==> src/rtl/obuf_requant_drain.sv <==
// Requantizes one packed 128-bit MAC result word into signed 8-bit lanes streamed one per cycle.
// Latency: first lane two cycles after the accept cycle (IDLE -> PREP -> DRAIN), then 1 lane/cycle.
// Backpressure: in_ready low while a word drains; output lane held stable until out_ready.
module obuf_requant_drain #(
  parameter int SHIFT_W  = 4,
  parameter int SATCNT_W = 8
) (
  input  logic                clk,
  input  logic                nrst,
  input  logic                in_valid,
  output logic                in_ready,
  input  logic [127:0]        in_data,
  input  logic [1:0]          mode,
  input  logic [SHIFT_W-1:0]  shift,
  output logic                out_valid,
  input  logic                out_ready,
  output logic [7:0]          out_data,
  output logic [3:0]          out_lane,
  output logic                out_last,
  output logic                err,
  output logic [SATCNT_W-1:0] sat_count,
  input  logic                sat_clr
);

  typedef enum logic [1:0] {
    IDLE  = 2'd0,
    PREP  = 2'd1,
    DRAIN = 2'd2
  } state_e;

  localparam logic [1:0] MODE_2B  = 2'b00;
  localparam logic [1:0] MODE_4B  = 2'b01;
  localparam logic [1:0] MODE_ILL = 2'b11;

  state_e                state_q, state_d;
  logic [127:0]          word_q;
  logic [1:0]            mode_q;
  logic [SHIFT_W-1:0]    shift_q;
  logic                  out_valid_q, out_valid_d;
  logic [7:0]            out_data_q, out_data_d;
  logic [3:0]            out_lane_q, out_lane_d;
  logic                  out_last_q, out_last_d;
  logic                  lane_sat_q, lane_sat_d;
  logic                  err_q;
  logic [SATCNT_W-1:0]   sat_count_q;

  logic                  accept;
  logic                  out_hs;
  logic [3:0]            lane_sel;
  logic [6:0]            off12;
  logic [7:0]            f8;
  logic [11:0]           f12;
  logic [19:0]           f20;
  logic signed [20:0]    lane_val;
  logic                  lane_is_last;
  logic signed [20:0]    rnd;
  logic signed [20:0]    sum;
  logic signed [20:0]    shifted;
  logic [7:0]            rq_data;
  logic                  rq_sat;

  assign in_ready  = (state_q == IDLE);
  assign accept    = in_ready && in_valid;
  assign out_hs    = out_valid_q && out_ready;
  assign out_valid = out_valid_q;
  assign out_data  = out_data_q;
  assign out_lane  = out_lane_q;
  assign out_last  = out_last_q;
  assign err       = err_q;
  assign sat_count = sat_count_q;

  // Lane to load next: lane 0 in PREP, otherwise the successor of the lane on the port.
  always_comb begin
    lane_sel = 4'd0;
    if (state_q == DRAIN) begin
      lane_sel = out_lane_q + 4'd1;
    end
  end

  // Unpack the selected lane from the captured word and sign-extend to 21 bits.
  always_comb begin
    off12        = 7'({lane_sel[1:0], 3'b000}) + 7'({lane_sel[1:0], 2'b00});
    f8           = word_q[{lane_sel, 3'b000} +: 8];
    f12          = word_q[off12 +: 12];
    f20          = word_q[19:0];
    lane_val     = {f20[19], f20};
    lane_is_last = 1'b1;
    case (mode_q)
      MODE_2B: begin
        lane_val     = {{13{f8[7]}}, f8};
        lane_is_last = (lane_sel == 4'd15);
      end
      MODE_4B: begin
        lane_val     = {{9{f12[11]}}, f12};
        lane_is_last = (lane_sel == 4'd3);
      end
      default: begin
        lane_val     = {f20[19], f20};
        lane_is_last = 1'b1;
      end
    endcase
  end

  // Round half-up, arithmetic shift, clamp to signed 8 bits; 21 bits cannot overflow here.
  always_comb begin
    rnd = '0;
    if (shift_q != '0) begin
      rnd = 21'(1) << (shift_q - SHIFT_W'(1));
    end
    sum     = lane_val + rnd;
    shifted = sum >>> shift_q;
    rq_data = shifted[7:0];
    rq_sat  = 1'b0;
    if (shifted > 21'sd127) begin
      rq_data = 8'h7F;
      rq_sat  = 1'b1;
    end else if (shifted < -21'sd128) begin
      rq_data = 8'h80;
      rq_sat  = 1'b1;
    end
  end

  // Next-state and output-register logic for the drain FSM.
  always_comb begin
    state_d     = state_q;
    out_valid_d = out_valid_q;
    out_data_d  = out_data_q;
    out_lane_d  = out_lane_q;
    out_last_d  = out_last_q;
    lane_sat_d  = lane_sat_q;
    case (state_q)
      IDLE: begin
        if (accept && (mode != MODE_ILL)) begin
          state_d = PREP;
        end
      end
      PREP: begin
        state_d     = DRAIN;
        out_valid_d = 1'b1;
        out_data_d  = rq_data;
        out_lane_d  = lane_sel;
        out_last_d  = lane_is_last;
        lane_sat_d  = rq_sat;
      end
      DRAIN: begin
        if (out_hs) begin
          if (out_last_q) begin
            state_d     = IDLE;
            out_valid_d = 1'b0;
          end else begin
            out_data_d = rq_data;
            out_lane_d = lane_sel;
            out_last_d = lane_is_last;
            lane_sat_d = rq_sat;
          end
        end
      end
      default: begin
        state_d     = IDLE;
        out_valid_d = 1'b0;
      end
    endcase
  end

  // FSM state and output lane registers.
  always_ff @(posedge clk or negedge nrst) begin
    if (!nrst) begin
      state_q     <= IDLE;
      out_valid_q <= 1'b0;
      out_data_q  <= '0;
      out_lane_q  <= '0;
      out_last_q  <= 1'b0;
      lane_sat_q  <= 1'b0;
    end else begin
      state_q     <= state_d;
      out_valid_q <= out_valid_d;
      out_data_q  <= out_data_d;
      out_lane_q  <= out_lane_d;
      out_last_q  <= out_last_d;
      lane_sat_q  <= lane_sat_d;
    end
  end

  // Capture word, mode and shift on accept so later input changes cannot disturb the drain.
  always_ff @(posedge clk or negedge nrst) begin
    if (!nrst) begin
      word_q  <= '0;
      mode_q  <= '0;
      shift_q <= '0;
    end else if (accept) begin
      word_q  <= in_data;
      mode_q  <= mode;
      shift_q <= shift;
    end
  end

  // One-cycle error pulse for an accepted word with the reserved mode encoding.
  always_ff @(posedge clk or negedge nrst) begin
    if (!nrst) begin
      err_q <= 1'b0;
    end else begin
      err_q <= accept && (mode == MODE_ILL);
    end
  end

  // Saturation statistic: clear wins, otherwise count saturated lanes as they leave, sticky at max.
  always_ff @(posedge clk or negedge nrst) begin
    if (!nrst) begin
      sat_count_q <= '0;
    end else if (sat_clr) begin
      sat_count_q <= '0;
    end else if (out_hs && lane_sat_q && (sat_count_q != '1)) begin
      sat_count_q <= sat_count_q + SATCNT_W'(1);
    end
  end

endmodule

==> config.mk <==
export PLATFORM = asap7
export DESIGN_NAME = obuf_requant_drain
export DESIGN_NICKNAME = d
export VERILOG_FILES = /design/src/rtl/obuf_requant_drain.sv
export SDC_FILE = /design/constraint.sdc
export NUM_CORES = 1
export LEC_CHECK = 0
export BUFFER_PORTS_ARGS = -buffer_cell BUFx2_ASAP7_75t_R
export CORE_MARGIN = 0.5
export CORE_UTILIZATION = 57
export CORNER = TC
export DETAILED_ROUTE_END_ITERATION = 16
export PLACE_DENSITY = 0.88
export REMOVE_ABC_BUFFERS = 1
export SLEW_MARGIN = 20
export SYNTH_ARGS = -nofsm -noshare
export SYNTH_HDL_FRONTEND = slang
export SYNTH_SLANG_ARGS = --single-unit
==> constraint.sdc <==
# times in ps, capacitances in fF
create_clock -name clk -period 900 [get_ports clk]
set_input_delay 90 -clock clk [delete_from_list [all_inputs] [get_ports clk]]
set_output_delay 90 -clock clk [all_outputs]
set_load 2 [all_outputs]
==> Word-level counts from Yosys, hierarchy flattened <==
Index checks and enable logic that the tools add are counted.
{ "totals": {"inputBits": 139, "ff_bits": 160, "elab_cells": 79, "out_inout_bits": 24} }
{ "classes": {"n_mux": 29, "n_bitwise": 1, "n_eq_ne": 12, "n_reduce_logical": 15, "n_shift": 4, "addsub": 5, "order_cmp": 2} }
{ "ops": {"columns": ["op", "n"], "rows": [
  ["$shiftx A128 B7 Y12", 1],
  ["$shiftx A128 B8 Y8", 1],
  ["$mux W8", 6],
  ["$pmux W21 S2", 1],
  ["$add A21 B21 Y21", 1],
  ["$gt A21 B8 Y1 const B", 1],
  ["$lt A21 B8 Y1 const B", 1],
  ["$mux W21", 1],
  ["$shl A1 B4 Y21 const A", 1],
  ["$sshr A21 B4 Y21", 1],
  ["$pmux W8 S2", 1],
  ["$mux W4", 3],
  ["$reduce_and A3 Y1", 3],
  ["$add A8 B1 Y8 const B", 1],
  ["$mux W1", 8],
  ["$ne A2 B2 Y1 const B", 4],
  ["$ne A8 B8 Y1 const B", 1],
  ["$pmux W4 S2", 1],
  ["$add A5 B4 Y6", 1],
  ["$logic_and A1 B1 Y1", 6],
  ["$mux W2", 3],
  ["$pmux W1 S2", 3],
  ["$pmux W2 S3", 1],
  ["$add A4 B1 Y4 const B", 1],
  ["12 further kinds", 16]
]} }

==> Depth between registers and ports, before layout <==
Gate-level depths: netlist (run 1).
{ "logic_depth": {"word_depth": 13, "ltp_mapped": 24, "depth_no_buf": 19} }

==> Least setup slack after synthesis (run 1) <==
No wires, ideal clock.
{ "synth_path": {"path_type": "register to register", "start": "register out_lane_q[0], in the netlist out_lane[0]", "end": "register out_data_q[1], in the netlist out_data[1]", "arrival_ps": 798.3, "path_slack_ps": 93.2, "path_buffers": 4, "required_time_ps": 891.5, "setup_ps": 8.5, "path_stages_with_launch": 24, "synth_period_minus_slack_ps": 806.8, "path_cell_list": "DFFASRHQNx1 BUFx12f OA21x2 OR4x1 BUFx6f OR3x1 AO33x2 OR4x1 AO21x1 NOR2x1 FAx1 AO211x2 AO32x1 BUFx3 OA21x2 OA211x2 OR4x1 OA33x2 OA221x2 AO221x1 OR5x1 BUFx3 OR4x1 OA211x2"} }
{ "synth_between": {"elab_chain_cells": 13, "elab_cells_between_ends": 15, "classes_between": "3 x add/sub; 2 x order compare; 3 x shift; 7 x mux"} }
{ "synth_lines": {"columns": ["item", "line", "source"], "rows": [
  ["start: declaration", "41", "logic [3:0] out_lane_q, out_lane_d;"],
  ["start signal: assignment", "178", "out_lane_q <= out_lane_d;"],
  ["$add A4 B1 Y4 (*)", "76", "lane_sel = out_lane_q + 4'd1;"],
  ["$mux W4 (*)", "75", "if (state_q == DRAIN) begin"],
  ["$add A5 B4 Y6", "82", "off12 = 7'({lane_sel[1:0], 3'b000}) + 7'({lane_sel[1:0], 2'b00});"],
  ["$shiftx A128 B7 Y12", "84", "f12 = word_q[off12 +: 12];"],
  ["$pmux W21 S2 (*)", "88", "case (mode_q)"],
  ["$add A21 B21 Y21 (*)", "110", "sum = lane_val + rnd;"],
  ["$sshr A21 B4 Y21 (*)", "111", "shifted = sum >>> shift_q;"],
  ["$lt A21 B8 Y1", "117", "end else if (shifted < -21'sd128) begin"],
  ["$mux W8", "117", null],
  ["$mux W8 (*)", "114", "if (shifted > 21'sd127) begin"],
  ["$mux W8", "147", "if (out_last_q) begin"],
  ["$mux W8", "146", "if (out_hs) begin"],
  ["$pmux W8 S2 (*)", "131", "case (state_q)"],
  ["end signal: assignment", "177", "out_data_q <= out_data_d;"],
  ["end: declaration", "40", "logic [7:0] out_data_q, out_data_d;"]
]} }
Every way passes the cells marked *; elsewhere a longest branch is shown, timed or not. The select of a mux whose other input is x is not followed.
A chain may end at the register's enable or synchronous reset.

==> Worst setup path after layout (run 1) <==
Ends and elaborated chain as after synthesis.

==> results.tsv, run 1 <==
metric	value	unit
CTS tree	built	
synthesized area	191	um2
hold buffers post-CTS	0	
switching fraction of total power	0.455	
worst IR drop on VDD	0.00268	V
Yosys cell types	49	
fin nets	1867	
clock-pin slew on the worst setup and hold paths	16	ps
clock power share	0.096	
cell taking the most area after synthesis	DFFASRHQNx1	
Post-DP HPWL	3540	um
fmax	1140	MHz
Die Ht	19.3	um
DR vias/cell	8.58	
total power	0.00193	W
Core Area	330	um2
Fin. Hold Viols	0	
CP Launch Point	out_lane[0]	
area of the die	373	um2
Most used DFF post-synth	DFFASRHQNx1	
worst skew pair latency	94	ps
Async SR Flop Fraction	1.00	
vias post-DR	16100	
H-tree depth	4	
row cnt	67	
CTS Sinks	160	
CTS Buf Count	17	
final WL	4680	um
number of detailed-route iterations in the first pass	4	
largest net degree at the start of global routing	117	
Crit. End Element	flip-flop	
die width	19.3	um
fraction of layout cells with a size suffix above 1	0.328	
unrepaired setup endpoints after global routing	false	
Synth area leaders	DFFASRHQNx1, AO21x1, NOR2x1	
CTS max path bufs	2	
Starting Density	0.579	
vias in the first global route	14100	
Switch Pwr	0.000877	W
Critical Path AT	958	ps
Slew HR	0.428	
WP data required	977	ps
Reg-to-Reg Start	out_lane[0]	
DRC violation count after routing	0	
Yosys top cell area share	0.317	
PD cells	8980	nW/um2
post-route ant nets	0	
GRT overflow	0	
worst-margin pin slew	183	ps
Mapped Cells	1458	
Root Buffer	BUFx4	
Finish-stage setup viols	0	
Final min period	881	ps
P_int	0.00105	W
first-pass GRT wire length	7160	um
worst-path fanout max	21	
Hold Path Origin	sat_clr	
WL per Instance	2.50	um
final setup TNS	0	ps
Synth Register Bits	160	
combinational share of power	0.677	
Max Cap Viol	0	
DRC violation total after the first TritonRoute iteration	597	
Critical Setup Path Class	reg -> reg	
Reg power frac	0.227	
GPL Wtd Cong	0.647	
Synthesis Warnings	1	
Leak	154	nW
Antenna Diode Count	0	
mean post-synth cell area	0.131	um2
Global Route Usage Sum	0.151	
Layout area overhead	12.2	%
Final Cycle Share	0.979	
I/O Buffers	162	
final max-slew violation count	0	
IO Pins	163	
crit path launch type	flip-flop	
Worst Skew	13.1	ps
Seq/Total Area, Yosys	0.317	
Tightest Hold Check Type	in -> reg	
status	completed	
==> layout by cell type (no fill, tap or decap), drive strengths merged, types with 7 or more instances in the layout <==
master / count
AND4: 17
OR4: 24
XNOR2: 23
OR2: 45
AOI211: 7
OA31: 9
DFFASRHQN: 160
OA211: 53
AND3: 81
TIEHI: 160
OA22: 32
OR3: 62
AOI21: 28
NOR2: 161
AO22: 7
AND2: 74
AO221: 46
AOI22: 7
BUF: 225
INV: 52
AO31: 12
AO32: 13
OAI21: 26
NOR3: 8
AO21: 239
NAND2: 61
OA21: 60
OR5: 9
==> metrics by stage <==
stage                util  setup WS (ps)  cells  hold slack, ps  instance area (um2)
CTS                 0.647           18.6   1870            12.1                  214
finish              0.650           19.0   1873            15.7                  215
global placement    0.631           37.5   1839            61.6                  208
floorplan               -           -299   1507            54.3                  189
global route        0.650           10.2   1873            9.03                  215
detailed placement  0.631           28.7   1839            60.7                  208
==> layer usage <==
layer / share of wire / wire (um) / GRT usage / vias to the layer above
M7: 0 / 0 / 0 / -
M6: 0 / 0 / 0 / 0
M5: 0.030 / 141 / 0.0341 / 0
M4: 0.13 / 616 / 0.0322 / 178
M3: 0.52 / 2450 / 0.322 / 1516
M2: 0.31 / 1470 / 0.346 / 8628
M1: - / - / - / 5744
==> registers in the layout (all words and copies together), names as in the netlist, 2 cells and up <==
signal / cells
mode_q: 2
shift_q: 4
out_data: 8
sat_count: 8
word_q: 128
state_q: 2
out_lane: 4
==> worst paths after layout <==
check | cells past startpoint | slack [ps] | end
worst max-delay path | 18 | 19 | out_data[1]
worst min-delay path | 2 | 16 | sat_count[6]
worst max register to register | 18 | 19 | out_data[1]
worst min register to register | 1 | 59 | lane_sat_q
max in group asynchronous | 3 | 683 | word_q[7]
min in group asynchronous | 1 | 31 | sat_count[4]
==> worst max-delay path, stage by stage (launching register included) <==
cell and delay [ps]:
DFFASRHQNx1 76, BUFx3 47, NAND2x2 46, OR3x1 69, OA22x2 40, OA211x2 38
OA33x2 47, AND3x2 25, OR4x1 36, AO32x1 50, OA21x2 42, OA211x2 36
OR4x1 39, OA33x2 45, OA221x2 40, AO221x1 34, OR5x1 62, OR4x1 43
OA211x2 38
==> layout make-up <==
class	instances	area, um2
repair buffers	201	16.2
tie cells	160	7.00
clock inverters	7	0.583
fillers	1622	116
clock buffers	24	4.48
inverters	45	2.01
well taps	134	3.91
flip-flops and latches	160	60.7
multi-input cells	1142	120
==> synthesized netlist by cell type, types with 8 or more instances <==
library cell,number
INVx1,42
OA22x2,32
OA211x2,53
AO21x1,237
OR3x1,62
BUFx2,90
AND2x2,74
OAI21x1,26
AO32x1,13
DFFASRHQNx1,160
XNOR2x2,21
AND4x1,16
OA21x2,60
OR4x1,24
NAND2x1,59
BUFx3,14
OR5x1,9
OA31x2,9
NOR2x1,161
AO221x1,46
OR2x2,45
AOI21x1,28
AND3x1,80
NOR3x1,8
AO31x2,12
==> cells by family after synthesis <==
| family | Yosys count | share of synthesized area |
|---|---|---|
| AO/OA/AOI/OAI | 568 | 0.343 |
| AND/OR/NAND/NOR | 546 | 0.259 |
| flip-flops | 160 | 0.317 |
| buffers and inverters | 155 | 0.0564 |
| XOR/XNOR | 26 | 0.0220 |
| adder cells (fa/ha/maj) | 2 | 0.00175 |
| other | 1 | 0.000229 |
==> power by group through the flow <==
stage	clock, W	sequential, W	combinational, W
5_1_grt	0.000192	0.000441	0.00135
2_1_floorplan	0	0.000446	0.00112
3_5_place_dp	0	0.000440	0.00127
6_report	0.000185	0.000438	0.00130
3_3_place_gp	0	0.000439	0.00126
4_1_cts	0.000185	0.000437	0.00128
==> what timing repair did <==
item / CTS / global route
resized for setup: 0 / 1
setup buffers: 0 / 1
hold endpoints to repair: 0 / 0
endpoints found under the setup margin: 0 / 2
Power figures use the tool's default switching activity.
==> run 2, diff against run 1 <==
--- a/config.mk
+++ b/config.mk
@@ -8,3 +8,3 @@
 export BUFFER_PORTS_ARGS = -buffer_cell BUFx2_ASAP7_75t_R
-export CORE_MARGIN = 0.5
+export CORE_MARGIN = 1.2
 export CORE_UTILIZATION = 57
==> constraint.sdc (replaced) <==
# times in ps, capacitances in fF
create_clock -name clk -period 900 [get_ports clk]
set_input_delay 180 -clock clk [delete_from_list [all_inputs] [get_ports clk]]
set_output_delay 180 -clock clk [all_outputs]
set_load 2 [all_outputs]
==> results.tsv, run 2 (synthesis results as in run 1) <==
metric	value	unit
status	complete, but fails checks	
failing checks	max-slew violations	
worst IR drop on VDD	0.00286	V
Final Cycle Share	0.983	
Slew HR	-0.0316	
hold buffers post-CTS	0	
DRC violation total after the first TritonRoute iteration	576	
Fin. Hold Viols	0	
Final min period	884	ps
Layout fillers	1619	
Tightest Hold Check Type	reg -> reg	
final WL	4770	um
WL per Instance	2.55	um
Starting Density	0.579	
DR vias/cell	8.60	
fraction of layout cells with a size suffix above 1	0.327	
GRT overflow	0	
CP Launch Point	state_q[0]	
PD cells	8980	nW/um2
Reg with most FFs	word_q	
Post-DP HPWL	3640	um
Critical Path AT	968	ps
worst skew pair latency	93	ps
DRC violation count after routing	0	
I/O Buffers	162	
fmax	1130	MHz
register area	60.7	um2
worst-margin pin slew	330	ps
Antenna Diode Count	0	
Reg-to-Reg Start	state_q[0]	
CP endpoint	out_data[1]	
WP data required	983	ps
Root Buffer	BUFx4	
CTS Buf Count	17	
Worst Skew	10.3	ps
Resize count post-CTS	0	
Core Area	330	um2
commonest non-fill, non-tap cell in the layout	AO21x1	
GPL Wtd Cong	0.639	
Die Ht	20.7	um
R2R depth	20	
flip-flop count of the largest register after layout	128	
RR Endpoint	out_data[1]	
worst reg-to-reg setup slack	16	ps
CTS max path bufs	2	
clock-pin slew on the worst setup and hold paths	18	ps
Critical Setup Path Class	reg -> reg	
unrepaired setup endpoints after global routing	false	
row cnt	67	
number of detailed-route iterations in the first pass	4	
H-tree depth	4	
worst-path fanout max	21	
Crit. End Element	flip-flop	
final max-slew violation count	32	
Finish-stage setup viols	0	
CTS Sinks	160	
area of the die	429	um2
vias in the first global route	14100	
post-route ant nets	0	
pre-CTS setup slack	27.1	ps
CTS tree	built	
Global Route Usage Sum	0.130	
Hold Path Depth	1	
area occupied by multi-input gates	120	um2
vias post-DR	16100	
IO Pins	163	
Max Cap Viol	0	
setup ws final	15.6	ps
crit path launch type	flip-flop	
setup bufs post-CTS	0	
Layout area overhead	12.0	%
commonest cells after routing, fill and taps aside	AO21x1, BUFx2, NOR2x1	
fin nets	1864	
final setup TNS	0	ps
Leak	152	nW
largest net degree at the start of global routing	156	
first-pass GRT wire length	7310	um
die width	20.7	um
-- run 2: cell types whose count changed in the layout (fill, tap and decap cells not counted), sizes merged --
cell     change
BUF          -5
CKINVDC      +1
INV          +2
-- run 2: final cells by class --
cell class                      count  share of cell area
Multi-Input combinational cell   1142               0.560
Clock buffer                       22              0.0191
Clock inverter                     10             0.00524
Tap cell                          134              0.0183
Timing Repair Buffer              198              0.0725
Sequential cell                   160               0.283
Tie cell                          160              0.0327
Inverter                           45             0.00940
-- run 2: how the worst min path moves through the flow --
stage / from / end
2_1_floorplan: lane_sat_q / lane_sat_q
3_3_place_gp: lane_sat_q / lane_sat_q
3_5_place_dp: lane_sat_q / lane_sat_q
4_1_cts: lane_sat_q / lane_sat_q
5_1_grt: lane_sat_q / lane_sat_q
6_report: lane_sat_q / lane_sat_q
-- run 2: layer usage --
| metal | vias to the layer above | share of wire | wire [um] | GRT usage |
|---|---|---|---|---|
| M7 | - | 0 | 0 | 0 |
| M6 | 2 | 0 | 0 | 0 |
| M5 | 2 | 0.045 | 217 | 0.0393 |
| M4 | 217 | 0.15 | 695 | 0.0414 |
| M3 | 1597 | 0.51 | 2420 | 0.269 |
| M2 | 8536 | 0.30 | 1440 | 0.288 |
| M1 | 5737 | - | - | - |
-- run 2: through the flow --
stage	std cells	hold WS, ps	area (um2)	power, W	util
6_report	1871	59.1	214	0.00192	0.648
5_1_grt	1871	63.5	214	0.00197	0.648
4_1_cts	1870	60.7	214	0.00190	0.647
3_5_place_dp	1838	58.9	208	0.00172	0.631
3_3_place_gp	1838	59.6	208	0.00170	0.631
2_1_floorplan	1507	54.3	189	0.00156	-
-- run 2: critical path: stages (launching register included) --
cell,delay (ps)
DFFASRHQNx1,82
BUFx3,44
NAND2x2,36
OA21x2,39
OR3x1,29
AO33x2,42
OR4x1,47
AO21x1,29
NOR2x1,16
FAx1,30
AO211x2,33
AO32x1,49
OA21x2,43
OA211x2,37
OR4x1,39
OA33x2,46
OA221x2,40
AO221x1,35
OR5x1,63
OR4x1,43
OA211x2,37
-- run 2: power by group --
part	total (W)	internal, W	switching, W
clock	0.000183	0.0000986	0.0000842
sequential	0.000438	0.000332	0.000106
combinational	0.00130	0.000613	0.000690
total	0.00192	0.00104	0.000880
